## src/rtl/spike_aer_pkg.sv

```systemverilog
// Shared widths, event-word layout, scan FSM encoding and the priority helper
// for the spike-to-AER encoder.
package spike_aer_pkg;
  localparam int NEURONS_DEF    = 4;
  localparam int ADDR_W_DEF     = 2;
  localparam int TS_W_DEF       = 4;
  localparam int FIFO_DEPTH_DEF = 4;
  localparam int LSB_MAX_W      = 32;

  localparam logic [0:0] ST_IDLE = 1'b0;
  localparam logic [0:0] ST_SCAN = 1'b1;

  // Event word: timestep stamp in the MSBs, neuron address in the LSBs.
  typedef struct packed {
    logic [TS_W_DEF-1:0]   ts;
    logic [ADDR_W_DEF-1:0] addr;
  } aer_word_t;

  function automatic int unsigned lsb_index(input logic [LSB_MAX_W-1:0] v);
    lsb_index = 0;
    for (int i = LSB_MAX_W - 1; i >= 0; i--)
      if (v[i]) lsb_index = i;
  endfunction
endpackage

```

## src/rtl/spike_aer_if.sv

```systemverilog
// Spike-vector input and AER event stream; master is the encoder side.
interface spike_aer_if #(
    parameter int NEURONS = 4,
    parameter int TS_W    = 4,
    parameter int ADDR_W  = 2
);
    logic                   spike_valid;
    logic [NEURONS-1:0]     spikes;
    logic                   aer_valid;
    logic                   aer_ready;
    logic [TS_W+ADDR_W-1:0] aer_data;

    modport master (
        input  spike_valid, spikes, aer_ready,
        output aer_valid, aer_data
    );
    modport slave (
        output spike_valid, spikes, aer_ready,
        input  aer_valid, aer_data
    );
endinterface

```

## src/rtl/sync_fifo.sv

```systemverilog
// Show-ahead synchronous FIFO; full/empty come from the registered count,
// so a push into a full FIFO is refused even when a pop happens that cycle.
module sync_fifo #(
    parameter int WIDTH = 6,
    parameter int DEPTH = 4
) (
    input  logic             clk,
    input  logic             reset,
    input  logic             push,
    input  logic [WIDTH-1:0] push_data,
    input  logic             pop,
    output logic [WIDTH-1:0] rd_data,
    output logic             full,
    output logic             empty
);
    localparam int PTR_W = (DEPTH > 1) ? $clog2(DEPTH) : 1;

    logic [WIDTH-1:0] mem [DEPTH];
    logic [PTR_W-1:0] wr_ptr, rd_ptr;
    logic [PTR_W:0]   count;
    logic             do_push, do_pop;

    assign full    = (count == (PTR_W+1)'(DEPTH));
    assign empty   = (count == '0);
    assign do_push = push && !full;
    assign do_pop  = pop && !empty;
    // Gate the head so stale storage never leaks out after reset.
    assign rd_data = empty ? '0 : mem[rd_ptr];

    always_ff @(posedge clk) begin
        if (do_push) mem[wr_ptr] <= push_data;
    end

    always_ff @(posedge clk or posedge reset) begin
        if (reset) begin
            wr_ptr <= '0;
            rd_ptr <= '0;
            count  <= '0;
        end else begin
            if (do_push) wr_ptr <= wr_ptr + PTR_W'(1);
            if (do_pop)  rd_ptr <= rd_ptr + PTR_W'(1);
            case ({do_push, do_pop})
                2'b10:   count <= count + (PTR_W+1)'(1);
                2'b01:   count <= count - (PTR_W+1)'(1);
                default: count <= count;
            endcase
        end
    end
endmodule

```

## src/rtl/spike_aer_encoder.sv

```systemverilog
// Captures per-timestep spike vectors, serialises set bits into {ts, addr}
// event words lowest address first, and counts vectors it had to drop.
module spike_aer_encoder
    import spike_aer_pkg::*;
#(
    parameter int NEURONS    = NEURONS_DEF,
    parameter int ADDR_W     = ADDR_W_DEF,
    parameter int TS_W       = TS_W_DEF,
    parameter int FIFO_DEPTH = FIFO_DEPTH_DEF
) (
    input  logic       clk,
    input  logic       reset,
    spike_aer_if.master bus,
    output logic       busy,
    output logic       overflow,
    output logic [7:0] drop_count
);
    localparam int EVT_W = TS_W + ADDR_W;

    logic [0:0]         state, state_nxt;
    logic [NEURONS-1:0] pending, remaining, pending_nxt;
    logic [TS_W-1:0]    ts_cnt, pend_ts;
    logic [ADDR_W-1:0]  scan_addr;
    logic [EVT_W-1:0]   push_data;
    logic               fifo_full, fifo_empty;
    logic               emit, accept, drop;

    assign scan_addr = ADDR_W'(lsb_index(LSB_MAX_W'(pending)));
    assign emit      = (state == ST_SCAN) && !fifo_full;
    assign remaining = emit ? (pending & (pending - NEURONS'(1))) : pending;
    // A new vector fits only if the scan finishes this very cycle.
    assign accept    = bus.spike_valid && (remaining == '0);
    assign drop      = bus.spike_valid && (bus.spikes != '0) && !accept;
    assign pending_nxt = accept ? bus.spikes : remaining;
    assign state_nxt   = (pending_nxt != '0) ? ST_SCAN : ST_IDLE;
    assign push_data   = {pend_ts, scan_addr};
    assign busy        = (state == ST_SCAN);

    always_ff @(posedge clk or posedge reset) begin
        if (reset) begin
            state      <= ST_IDLE;
            pending    <= '0;
            pend_ts    <= '0;
            ts_cnt     <= '0;
            overflow   <= 1'b0;
            drop_count <= '0;
        end else begin
            state   <= state_nxt;
            pending <= pending_nxt;
            if (bus.spike_valid) ts_cnt <= ts_cnt + TS_W'(1);
            if (accept)          pend_ts <= ts_cnt;
            if (drop) begin
                overflow <= 1'b1;
                if (drop_count != 8'hFF) drop_count <= drop_count + 8'd1;
            end
        end
    end

    sync_fifo #(.WIDTH(EVT_W), .DEPTH(FIFO_DEPTH)) u_fifo (
        .clk       (clk),
        .reset     (reset),
        .push      (emit),
        .push_data (push_data),
        .pop       (!fifo_empty && bus.aer_ready),
        .rd_data   (bus.aer_data),
        .full      (fifo_full),
        .empty     (fifo_empty)
    );

    assign bus.aer_valid = !fifo_empty;
endmodule

```

## src/flat_wrapper.sv

```systemverilog
// flat-port wrapper written by rule: the top's interface ports become plain ports
module spike_aer_encoder_flat import spike_aer_pkg::*;
#(
    parameter int NEURONS    = NEURONS_DEF,
    parameter int ADDR_W     = ADDR_W_DEF,
    parameter int TS_W       = TS_W_DEF,
    parameter int FIFO_DEPTH = FIFO_DEPTH_DEF
)
  (clk, reset, busy, overflow, drop_count, bus_spike_valid, bus_spikes, bus_aer_ready, bus_aer_valid, bus_aer_data);
  spike_aer_if #(.NEURONS(NEURONS), .TS_W(TS_W), .ADDR_W(ADDR_W)) bus_i ();
  input  logic clk;
  input  logic reset;
  output logic busy;
  output logic overflow;
  output logic [7:0] drop_count;
  input wire logic [$bits(bus_i.spike_valid)-1:0] bus_spike_valid;
  input wire logic [$bits(bus_i.spikes)-1:0] bus_spikes;
  input wire logic [$bits(bus_i.aer_ready)-1:0] bus_aer_ready;
  output wire logic [$bits(bus_i.aer_valid)-1:0] bus_aer_valid;
  output wire logic [$bits(bus_i.aer_data)-1:0] bus_aer_data;
  assign bus_i.spike_valid = bus_spike_valid;
  assign bus_i.spikes = bus_spikes;
  assign bus_i.aer_ready = bus_aer_ready;
  assign bus_aer_valid = bus_i.aer_valid;
  assign bus_aer_data = bus_i.aer_data;
  spike_aer_encoder #(.NEURONS(NEURONS), .ADDR_W(ADDR_W), .TS_W(TS_W), .FIFO_DEPTH(FIFO_DEPTH)) u_core (.clk(clk), .reset(reset), .bus(bus_i), .busy(busy), .overflow(overflow), .drop_count(drop_count));
endmodule
```

## config.mk

```make
export PLATFORM = asap7
export DESIGN_NAME = spike_aer_encoder_flat
export DESIGN_NICKNAME = d
export VERILOG_FILES = /design/src/rtl/spike_aer_pkg.sv /design/src/rtl/spike_aer_if.sv /design/src/rtl/sync_fifo.sv /design/src/rtl/spike_aer_encoder.sv /design/src/flat_wrapper.sv
export SDC_FILE = /design/constraint.sdc
export NUM_CORES = 1
export LEC_CHECK = 0
export BUFFER_PORTS_ARGS = -buffer_cell BUFx4_ASAP7_75t_R
export CORE_MARGIN = 1
export CORE_UTILIZATION = 25
export CORNER = WC
export CTS_BUF_LIST = BUFx4_ASAP7_75t_R BUFx8_ASAP7_75t_R BUFx16f_ASAP7_75t_R
export DETAILED_ROUTE_END_ITERATION = 8
export PLACE_DENSITY = 0.38
export RECOVER_POWER = 25
export SLEW_MARGIN = 20
export SYNTH_ARGS = -nofsm -noshare
export SYNTH_HDL_FRONTEND = slang
export SYNTH_HIERARCHICAL = 1
export SYNTH_MINIMUM_KEEP_SIZE = 0
export SYNTH_SLANG_ARGS = --single-unit
```

## constraint.sdc

```tcl
# times in ps, capacitances in fF
create_clock -name clk -period 530 [get_ports clk]
set_input_delay 79.5 -clock clk [delete_from_list [all_inputs] [get_ports clk]]
set_output_delay 79.5 -clock clk [all_outputs]
set_load 1 [all_outputs]
```

-- Word level (Yosys, flattened, before mapping)
Memory sizes are Yosys's and may differ from the RTL's.
Index checks and enable logic that the tools add are counted.
- bits in registers: 29
- RAM bits: 24
- input port bits: 8
- output and inout bits: 17
- memories: 1
- memory list (memory ; depth ; bits a word ; read ports ; clocked after memory_dff ; write ports ; line ; text):
    u_core.u_fifo.mem ; 4 ; 6 ; 1 ; 0 ; 1 ; sync_fifo.sv:18 ; logic [WIDTH-1:0] mem [DEPTH];
- add/subtract/negate cells: 7
- equality and inequality tests: 4
- mux-type cells: 11
- bitwise logic cells: 1
- reduce and logical (&&, ||, !) cells: 16
- operator list (kind ; number):
    $add A8 B1 Y8 const B ; 1
    $mux W2 ; 4
    $mux W4 ; 2
    $ne A8 B8 Y1 const B ; 1
    $reduce_bool A4 Y1 ; 2
    $logic_and A1 B1 Y1 ; 7
    $mux W6 ; 1
    $pmux W3 S2 ; 1
    $add A2 B1 Y2 const B ; 2
    $add A4 B1 Y4 const B ; 1
    $and A4 B4 Y4 ; 1
    $logic_not A4 Y1 ; 1
    $sub A4 B1 Y4 const B ; 1
    $add A3 B1 Y3 const B ; 1
    $eq A3 B3 Y1 const B ; 1
    $logic_not A1 Y1 ; 3
    $logic_not A3 Y1 ; 1
    $mux W1 ; 3
    $sub A3 B1 Y3 const B ; 1
    $eq A2 B1 Y1 const B ; 1
    $eq A2 B2 Y1 const B ; 1
    $reduce_and A2 Y1 ; 1
    $reduce_bool A2 Y1 ; 1

-- Depth between registers and ports, before layout
Gate-level depths: netlist of run 1.
- depth after elaboration: 9
- gate-level depth with buffers: 10
- gate-level depth less buffers: 9

-- Cells and area by module
Netlist of run 1, hierarchy kept.
- modules (own cells, without submodules) (module ; instances ; cells an instance ; area an instance (µm²) ; seq. area each (µm²)):
    sync_fifo ; 1 ; 182 ; 23.751 ; 9.652
    spike_aer_encoder ; 1 ; 106 ; 16.330 ; 8.340

-- Worst setup path before layout of run 1
No wires, ideal clock.
- kind: reg2reg
- start point: register u_core.u_fifo.count[1]
- end point: register u_core.pending[3]
- arrival time: 417.2 ps
- required time: 493.4 ps
- path slack: 76.2 ps
- cell stages (with the launch flop): 9
- buffers on the path: 1
- clock period less this slack: 453.8 ps
- path through: DFFASRHQNx1 > AND2x4 > AND2x2 > NOR2x2 > AO21x1 > AND4x1 > BUFx3 > NAND2x1 > NAND2x1
- word-level cells in the longest chain between the ends: 7
- ends and longest elaborated chain (what ; line ; text):
    from (decl) ; sync_fifo.sv:20 ; logic [PTR_W:0] count;
    from (signal assigned) ; sync_fifo.sv:43 ; 2'b10: count <= count + (PTR_W+1)'(1);
    from (signal assigned) ; sync_fifo.sv:44 ; 2'b01: count <= count - (PTR_W+1)'(1);
    from (signal assigned) ; sync_fifo.sv:45 ; default: count <= count;
    $eq A3 B3 Y1 (*) ; sync_fifo.sv:23 ; assign full = (count == (PTR_W+1)'(DEPTH));
    net u_core.fifo_full ; spike_aer_encoder.sv:25 ; logic fifo_full, fifo_empty;
    $logic_not A1 Y1 (*) ; spike_aer_encoder.sv:29 ; assign emit = (state == ST_SCAN) && !fifo_full;
    $logic_and A1 B1 Y1 (*) ; spike_aer_encoder.sv:29 ;
    net u_core.emit ; spike_aer_encoder.sv:26 ; logic emit, accept, drop;
    $mux W4 (*) ; spike_aer_encoder.sv:30 ; assign remaining = emit ? (pending & (pending - NEURONS'(1))) : pending;
    $logic_not A4 Y1 ; spike_aer_encoder.sv:32 ; assign accept = bus.spike_valid && (remaining == '0);
    $logic_and A1 B1 Y1 ; spike_aer_encoder.sv:32 ;
    $mux W4 (*) ; spike_aer_encoder.sv:34 ; assign pending_nxt = accept ? bus.spikes : remaining;
    net u_core.pending_nxt[3] ; spike_aer_encoder.sv:21 ; logic [NEURONS-1:0] pending, remaining, pending_nxt;
    to (signal assigned) ; spike_aer_encoder.sv:49 ; pending <= pending_nxt;
    to (decl) ; spike_aer_encoder.sv:21 ;
Mark *: on every way through the listed nets, which the timed path passes. The rest lies on a longest branch.
A chain may end at the register's enable or synchronous reset.

-- Final worst setup path of run 1
- start point: register u_core.u_fifo.rd_ptr[1]
- end point: output bus_aer_data[1]
- word-level cells in the longest chain between the ends: 2
- ends and longest elaborated chain (what ; line ; text):
    from (decl) ; sync_fifo.sv:19 ; logic [PTR_W-1:0] wr_ptr, rd_ptr;
    from (signal assigned) ; sync_fifo.sv:41 ; if (do_pop) rd_ptr <= rd_ptr + PTR_W'(1);
    $mem_v2 Z4 W6 ; -- ;
    $mux W6 ; sync_fifo.sv:28 ; assign rd_data = empty ? '0 : mem[rd_ptr];
    to (decl) ; flat_wrapper.sv:20 ; output wire logic [$bits(bus_i.aer_data)-1:0] bus_aer_data;
No other way between the ends.

==> flow_summary.ini, run 1 <==
[detailed_routing]
route.m3.wl_um = 335
viasPerCell = 5.75
drcViolationCount = 0
wl_m4_um = 35
vias = 2486
wl_per_cell_um = 1.67
wl_m2_um = 331
dr.pass1.iters = 2
ant_nets = 0
first_iter_violations = 65
routed_wl_um = 721

[clock_tree]
cts_sinks = 53
root_buffer = BUFx4
clk_latency_ps = 88
cts_tree = built
clkTransAtPathRegs_ps = 47
clock_path_buffers = 2
cts_made_buffers = 5
postCtsSetupBuffers = 0
h-tree-depth = 2

[placed_design]
place_congestion = 0.521
place_ws_ps = 51.0
place_area_um2 = 45.1
post-dp-hpwl_um = 527
io_buffers = 24

[timing]
tightest_slew_ps = 205
relSlewSlack = 0.358
rsz0062_at_grt = no
final.setup_skew_ps = 6.07
fin_setup_tns_ps = 0
hold_viol_final = 0
fmax_mhz = 2040
finalWorstSetupSlack_ps = 39.4
drv_slew = 0
fin_crit_ps = 491
fin_hold_ws_ps = 20.3
timing.final.crit_share = 0.926
setup_viol = 0

[global_route]
grt_pass1_wl_mm = 1.19
grt_max_degree = 26
grt_usage = 0.0449
grt-ovfl-total = 0
grt_pass1_vias = 2345

[synthesis]
synth_most_common_cell = INVx1
synthTopCellsByCount = 46 x INVx1, 37 x NAND2x1, 29 x DFFASRHQNx1
yosys_warnings = 34
synth-main-ff-cell = DFFASRHQNx1
synthTopCellsByArea = DFFASRHQNx1 27%, DFFHQNx1 17%, NAND2x1 8.1%, OA21x2 6.1%, INVx1 5.0%
syn_area_per_cell_um2 = 0.139
netlist.top_cell.by_area = DFFASRHQNx1
synthesis.area_um2 = 40.1
synthDistinctLibCells = 38
netlist.area_leader.share = 0.274
ys_ff_latch = 53
netlist_instances = 288
async_reset_ff_frac = 0.547
ys_seq_area_frac = 0.449

[floorplan]
die-area_um2 = 215
core_um2 = 156
num_io_pins = 25
start_util = 0.256
die_h_um = 14.7
dieWidth_um = 14.7
fp-row-count = 46

[pwr]
peakVddDrop_mv = 1.83
p_per_area_mw_per_mm2 = 12100
total_power_uw = 557
power.leakage_uw = 0.422

[setup_path]
startpoint_type = flip-flop
crit_required_ps = 451
endpoint_kind = output port
critical_path_class = flip-flop to output port
crit_fanout = 25
worst_ep_arrival_time_ps = 411

[layout]
area_growth_pct = 14.5
fillCellCount = 752
drive_gt1_frac = 0.312
layout.nets = 347
n_antenna_cell = 0
final_area_um2 = 45.9

[min_path]
hp-class = input pin to async pin

[outcome]
status = completed

[job]
max_cap_violations = 0
-- cells in the final DEF, fill, tap and decap left out, drive strengths merged --
cell type | synthesis | layout
INV | 47 | 50
NAND2 | 39 | 39
BUF | 13 | 35
DFFASRHQN | 29 | 29
TIEHI | 2 | 29
OA21 | 24 | 24
DFFHQN | 24 | 24
AO21 | 22 | 22
OA211 | 15 | 15
AND3 | 13 | 13
NOR2 | 10 | 10
XNOR2 | 9 | 9
OR3 | 8 | 8
AND2 | 7 | 7
OAI21 | 5 | 5
OR4 | 5 | 5
XOR2 | 4 | 4
OR2 | 3 | 3
MAJ | 1 | 1
AO31 | 1 | 1
AOI22 | 1 | 1
AND4 | 1 | 1
NOR3 | 1 | 1
AOI21 | 1 | 1
AO221 | 1 | 1
OR5 | 1 | 1
AO211 | 1 | 1
-- cell type report --
type / instances / area, um^2 / area share
clock inverters: 3 / 0.233 / 0.00508
inverters: 47 / 2.08 / 0.0454
repair buffers: 30 / 2.90 / 0.0632
clock buffers: 5 / 0.510 / 0.0111
flip-flops and latches: 53 / 18.0 / 0.392
tie cells: 29 / 1.27 / 0.0276
well taps: 92 / 2.68 / 0.0584
multi-input cells: 173 / 18.2 / 0.397
-- layer usage --
| layer | vias to the layer above | global-route usage | part of all wire |
|---|---|---|---|
| M1 | 994 | - | - |
| M2 | 1412 | 0.106 | 0.46 |
| M3 | 62 | 0.0822 | 0.46 |
| M4 | 18 | 0.0190 | 0.049 |
| M5 | 0 | 0.0132 | 0.025 |
| M6 | 0 | 0 | 0 |
| M7 | - | 0 | 0 |
-- path summary, 6_finish.rpt --
kind | start | endpoint | cells past startpoint | slack (ps)
worst max-delay path | u_core/u_fifo/rd_ptr[1] | bus_aer_data[1] | 5 | 39
worst min-delay path | reset | u_core/u_fifo/count[0] | 2 | 20
worst max register to register | u_core/u_fifo/count[0] | u_core/pend_ts[2] | 6 | 46
worst min register to register | u_core/overflow | u_core/overflow | 1 | 81
max in group asynchronous | reset | u_core/drop_count[5] | 3 | 353
min in group clk | bus_spikes[3] | u_core/pending[3] | 3 | 27
-- logic make-up (layout without fill, tap and decap cells) --
logic type,count (synthesis),after routing,share of synthesized area
DFF,53,53,0.449
other,2,29,0.00218
and+or+nand+nor,88,88,0.208
buffers and inverters,60,85,0.0942
AOI/OAI and AO/OA,71,71,0.190
xor gates and xnor gates,13,13,0.0538
adders and majority gates,1,1,0.00327
-- timing repair --
action / CTS / global route
hold buffers: 0 / 0
setup endpoints to repair: 0 / 3
resized for setup: 0 / 1
-- sequential cells by signal (all words and copies together) (netlist names) --
| name | flops |
|---|---|
| u_core/overflow | 1 |
| u_core/u_fifo/wr_ptr | 2 |
| u_core/u_fifo/mem | 24 |
| u_core/drop_count | 8 |
| u_core/busy | 1 |
| u_core/pending | 4 |
| u_core/pend_ts | 4 |
| u_core/u_fifo/rd_ptr | 2 |
| u_core/u_fifo/count | 3 |
| u_core/ts_cnt | 4 |
-- where the power goes --
| group | leakage, uW | switching (uW) | internal [uW] |
|---|---|---|---|
| clock network | 0.0118 | 31.8 | 15.6 |
| registers | 0.147 | 41.2 | 171 |
| logic | 0.263 | 131 | 166 |
-- through the flow --
stage,utilization,cells
4_1_cts,0.294,432
5_1_grt,0.294,432
6_report,0.294,432
3_3_place_gp,0.289,424
2_1_floorplan,-,315
3_5_place_dp,0.289,424
-- worst max-delay path, stage by stage (launching register included) --
cell         delay [ps]
DFFASRHQNx1          88
BUFx3                71
NAND2x1              25
OA211x2              57
OA21x2               38
BUFx4                39
(Power assumes the default switching activity.)
==> inputs of run 2 (changes only) <==
- CELL_PAD_IN_SITES_DETAIL_PLACEMENT: unset -> 0
- CELL_PAD_IN_SITES_GLOBAL_PLACEMENT: unset -> 1
- PLACE_DENSITY: 0.38 -> unset
- PLACE_DENSITY_LB_ADDON: unset -> 0.1
==> flow_summary.ini, run 2 (synthesis results as in run 1) <==
[job]
max_cap_violations = 0

[clock_tree]
root_buffer = BUFx4
clock_path_buffers = 2
clkTransAtPathRegs_ps = 45
cts_tree = built
h-tree-depth = 2
postCtsSetupBuffers = 0
cts_sinks = 53
clk_latency_ps = 87
hold_buffers = 0
cts_made_buffers = 5

[global_route]
grt_max_degree = 26
grt_pass1_wl_mm = 1.16
grt_pass1_vias = 2242
grt-ovfl-total = 0
grt_usage = 0.0443

[timing]
final.setup_skew_ps = 5.21
fin_setup_tns_ps = 0
setup_viol = 0
relSlewSlack = 0.417
fin_hold_ws_ps = 14.3
tightest_slew_ps = 187
timing.final.crit_share = 0.940
fin_crit_ps = 498
drv_slew = 0
fmax_mhz = 2010
hold_viol_final = 0
rsz0062_at_grt = no

[floorplan]
num_io_pins = 25
core_um2 = 156
dieWidth_um = 14.7
fp-row-count = 46
die_h_um = 14.7
die-area_um2 = 215
start_util = 0.256

[detailed_routing]
first_iter_violations = 53
viasPerCell = 5.59
route.m3.wl_um = 348
ant_nets = 0
wl_m4_um = 37
drcViolationCount = 0
vias = 2428
wl_per_cell_um = 1.68
routed_wl_um = 730
wl_m2_um = 326
dr.pass1.iters = 2

[outcome]
status = completed

[setup_path]
worstRegToRegCells = 6
crit_fanout = 8
critPathLaunch = u_core/u_fifo/rd_ptr[0]
endpoint_kind = output port
startpoint_type = flip-flop
r2r_end = u_core/pend_ts[1]
r2r-start = u_core/u_fifo/count[0]
r2r_slack_ps = 49
critical_path_class = flip-flop to output port
worst_ep_arrival_time_ps = 419
crit_required_ps = 451

[layout]
n_antenna_cell = 0
largest_registers = u_core/u_fifo/mem x24, u_core/drop_count x8
area_growth_pct = 15.2
final_common_cell = INVx1
largest_reg_flops = 24
drive_gt1_frac = 0.319
fillCellCount = 746
mostFrequentLayoutCells = 45 x INVx1, 37 x NAND2x1, 30 x BUFx4
top_register = u_core/u_fifo/mem
layout.nets = 349

[pwr]
p_per_area_mw_per_mm2 = 12100
power.switching_uw = 204
combPwrFrac = 0.533
pwr-share-clk = 0.088
power_frac_seq = 0.379
internal_power_uw = 354
swShare = 0.365
peakVddDrop_mv = 1.82
power.leakage_uw = 0.426

[placed_design]
post-dp-hpwl_um = 529
io_buffers = 24
place_congestion = 0.500

[min_path]
hp-class = input pin to async pin
[run 2: changes by cell type in the layout (fill, tap and decap cells not counted)]
cell | previous run | this run
BUFx2 | 5 | 6
BUFx6f | 0 | 1
INVx6 | 1 | 0
INVx5 | 0 | 1
INVx1 | 46 | 45
BUFx4 | 29 | 30
[run 2: area by class of cell]
cell class / instances / area [um^2] / share of cell area
Multi-Input combinational cell: 173 / 18.2 / 0.395
Sequential cell: 53 / 18.0 / 0.390
Timing Repair Buffer: 32 / 3.12 / 0.0676
Tap cell: 92 / 2.68 / 0.0581
Inverter: 47 / 2.08 / 0.0452
Tie cell: 29 / 1.27 / 0.0275
Clock buffer: 6 / 0.612 / 0.0133
Clock inverter: 2 / 0.175 / 0.00379
[run 2: through the flow]
step                      worst slack, ps  utilization  area [um^2]  instances  total power (uW)
after floorplan                      76.2            -         41.3        315               474
after global placement               57.0        0.289         45.1        424               519
after detailed placement             49.7        0.291         45.4        426               519
after CTS                            17.0        0.296         46.2        434               568
after global routing                 3.85        0.295         46.2        434               587
final                                31.8        0.295         46.2        434               559
[run 2: how the worst max path moves through the flow]
stage | end | depth (start not counted)
after global routing | bus_aer_data[2] | 4
after CTS | bus_aer_data[2] | 4
after global placement | u_core/pend_ts[2] | 6
after floorplan | u_core/pending[3] | 8
after detailed placement | u_core/pend_ts[1] | 6
final | bus_aer_data[2] | 4
[run 2: power by group through the flow]
stage	clock network (uW)	registers, uW	logic (uW)
global route	54.0	216	317
floorplan	0	209	265
CTS	51.4	213	304
global placement	0	217	303
finish	49.1	212	298
detailed placement	0	216	303
[run 2: worst max-delay path, cell delays in order (launching register included)]
cell and delay [ps]:
DFFASRHQNx1 135, INVx2 48, OA211x2 70, OA21x2 38, BUFx4 40
[run 2: routing by layer]
metal / track usage / part of all wire
M2: 0.0992 / 0.45
M7: 0 / 0
M4: 0.0181 / 0.051
M3: 0.0853 / 0.48
M6: 0 / 0
M5: 0.0140 / 0.023
[run 2: what timing repair did]
item	4_1_cts	5_1_grt
resized for setup	1	0
endpoints found under the setup margin	6	0
hold endpoints to repair	0	0
==> inputs of run 3 (changes only) <==
- ABC_AREA: unset -> 1
==> flow_summary.ini, run 3 <==
[setup_path]
crit_fanout = 6
cp_cell_sequence = NAND2x2 -> NOR2x1 -> BUFx2 -> AOI21x1 -> BUFx4
critical_path_class = flip-flop to output port
slowest_delay_ps = 122
worstRegToRegCells = 10
crit_slowest_cell = DFFASRHQNx1
startpoint_type = flip-flop
endpoint_kind = output port
r2r_slack_ps = 39
worst_ep_arrival_time_ps = 415
crit_required_ps = 451

[synthesis]
netlist_instances = 300
synth-main-ff-cell = DFFASRHQNx1
synth_most_common_cell = AO21x1
synthDistinctLibCells = 25
netlist.top_cell.by_area = DFFASRHQNx1
synthesis.area_um2 = 42.0
async_reset_ff_frac = 0.547
ys_ff_latch = 53
netlist.area_leader.share = 0.262
yosys_warnings = 34
syn_area_per_cell_um2 = 0.140
synthTopCellsByArea = DFFASRHQNx1 26%, DFFHQNx1 17%, OAI21x1 12%, AO21x1 11%, XOR2x2 6.1%
synthTopCellsByCount = 54 x AO21x1, 42 x INVx1, 42 x OAI21x1
ys_seq_area_frac = 0.428

[layout]
mostFrequentLayoutCells = 54 x AO21x1, 42 x INVx1, 42 x OAI21x1
layout.nets = 365
area_growth_pct = 16.0
n_antenna_cell = 0
drive_gt1_frac = 0.207
top_register = u_core/u_fifo/mem
largest_registers = u_core/u_fifo/mem x24, u_core/drop_count x8
final_common_cell = AO21x1
fin_util = 0.298
largest_reg_flops = 24

[floorplan]
dieWidth_um = 15.0
die-area_um2 = 224
fp-row-count = 47
start_util = 0.257
num_io_pins = 25
die_h_um = 15.0
core_um2 = 164

[clock_tree]
cts_sinks = 53
cts_tree = built
clkTransAtPathRegs_ps = 46
clk_latency_ps = 89
h-tree-depth = 2
post_cts_resized = 0
hold_buffers = 0
root_buffer = BUFx4
postCtsSetupBuffers = 0
cts_made_buffers = 5
clock_path_buffers = 2

[pwr]
power.leakage_uw = 0.459
p_per_area_mw_per_mm2 = 11500
power_frac_seq = 0.339
swShare = 0.422
power.switching_uw = 237
combPwrFrac = 0.575
internal_power_uw = 325
pwr-share-clk = 0.086
peakVddDrop_mv = 2.02

[detailed_routing]
vias = 2564
wl_per_cell_um = 1.69
ant_nets = 0
routed_wl_um = 765
drcViolationCount = 0
dr.pass1.iters = 3
viasPerCell = 5.67
first_iter_violations = 34

[timing]
fin_crit_ps = 494
drv_slew = 0
final.setup_skew_ps = 6.72
fin_setup_tns_ps = 0
finalWorstSetupSlack_ps = 35.9
rsz0062_at_grt = no
fmax_mhz = 2020
tightest_slew_ps = 184
hold_viol_final = 0
timing.final.crit_share = 0.932
setup_viol = 0
relSlewSlack = 0.425

[placed_design]
post-dp-hpwl_um = 577
io_buffers = 24
place_congestion = 0.521
place_ws_ps = 35.1

[min_path]
hp-class = input pin to async pin

[outcome]
status = completed

[global_route]
grt-ovfl-total = 0
grt_usage = 0.0446
grt_max_degree = 23
grt_pass1_vias = 2470
grt_pass1_wl_mm = 1.25

[job]
max_cap_violations = 0
## run 3: cell types whose count changed after synthesis, sizes merged, moves of 5 or more
cell	previous run	this run
OAI21	5	42
OA211	15	0
AND3	13	0
XNOR2	9	1
OR4	5	0
XOR2	4	16
NAND3	0	9
NAND2	39	28
NOR2	10	21
OA21	24	1
AO21	22	54
AOI21	1	12
OR3	8	1
## run 3: metal layers
metal / wire [um] / track usage / part of all wire / vias up
M7: 0 / 0 / 0 / -
M3: 370 / 0.0863 / 0.48 / 69
M2: 334 / 0.0993 / 0.44 / 1429
M1: - / - / - / 1049
M4: 37 / 0.0147 / 0.048 / 17
M5: 23 / 0.0180 / 0.030 / 0
M6: 0 / 0 / 0 / 0
## run 3: critical path, delay by kind of cell, from the launching register on
family | cells | cell delay [ps]
buffers and inverters | 2 | 95
AND/OR/NAND/NOR | 2 | 78
flip-flops | 1 | 122
AO/OA/AOI/OAI | 1 | 28
## run 3: logic make-up after synthesis
family | after synthesis | share of synthesized area
other | 2 | 0.00208
DFF | 53 | 0.428
AOI/OAI and AO/OA | 109 | 0.265
and+or+nand+nor | 65 | 0.169
xor gates and xnor gates | 17 | 0.0649
buffers and inverters | 54 | 0.0715
## run 3: power by group through the flow
stage          combinational, uW  sequential (uW)  clock, uW
3_5_place_dp                 329              195          0
5_1_grt                      345              194       53.8
4_1_cts                      329              191       50.7
6_report                     323              190       48.5
3_3_place_gp                 328              195          0
2_1_floorplan                278              192          0
## run 3: final cells by class
type | count | area [um^2]
clock buffers | 5 | 0.510
flip-flops and latches | 53 | 18.0
fillers | 767 | 115
multi-input cells | 191 | 20.9
repair buffers | 32 | 3.03
well taps | 94 | 2.74
tie cells | 29 | 1.27
inverters | 45 | 2.01
clock inverters | 3 | 0.262
## run 3: worst paths after layout
| path | start | endpoint |
|---|---|---|
| worst max-delay path | u_core/u_fifo/count[0] | bus_aer_data[3] |
| worst max register to register | u_core/u_fifo/count[1] | u_core/drop_count[5] |
| max in group asynchronous | reset | u_core/pending[3] |
| worst min register to register | u_core/drop_count[6] | u_core/drop_count[6] |
| worst min-delay path | reset | u_core/u_fifo/wr_ptr[1] |
| min in group clk | bus_spikes[3] | u_core/pending[3] |
## run 3: through the flow
stage,cells,total power (uW),instance area (um^2),hold WS (ps)
6_report,452,562,48.8,18.3
5_1_grt,452,593,48.8,13.9
3_5_place_dp,444,524,48.0,83.3
4_1_cts,452,571,48.8,14.6
2_1_floorplan,327,470,43.2,74.0
3_3_place_gp,444,523,48.0,82.6
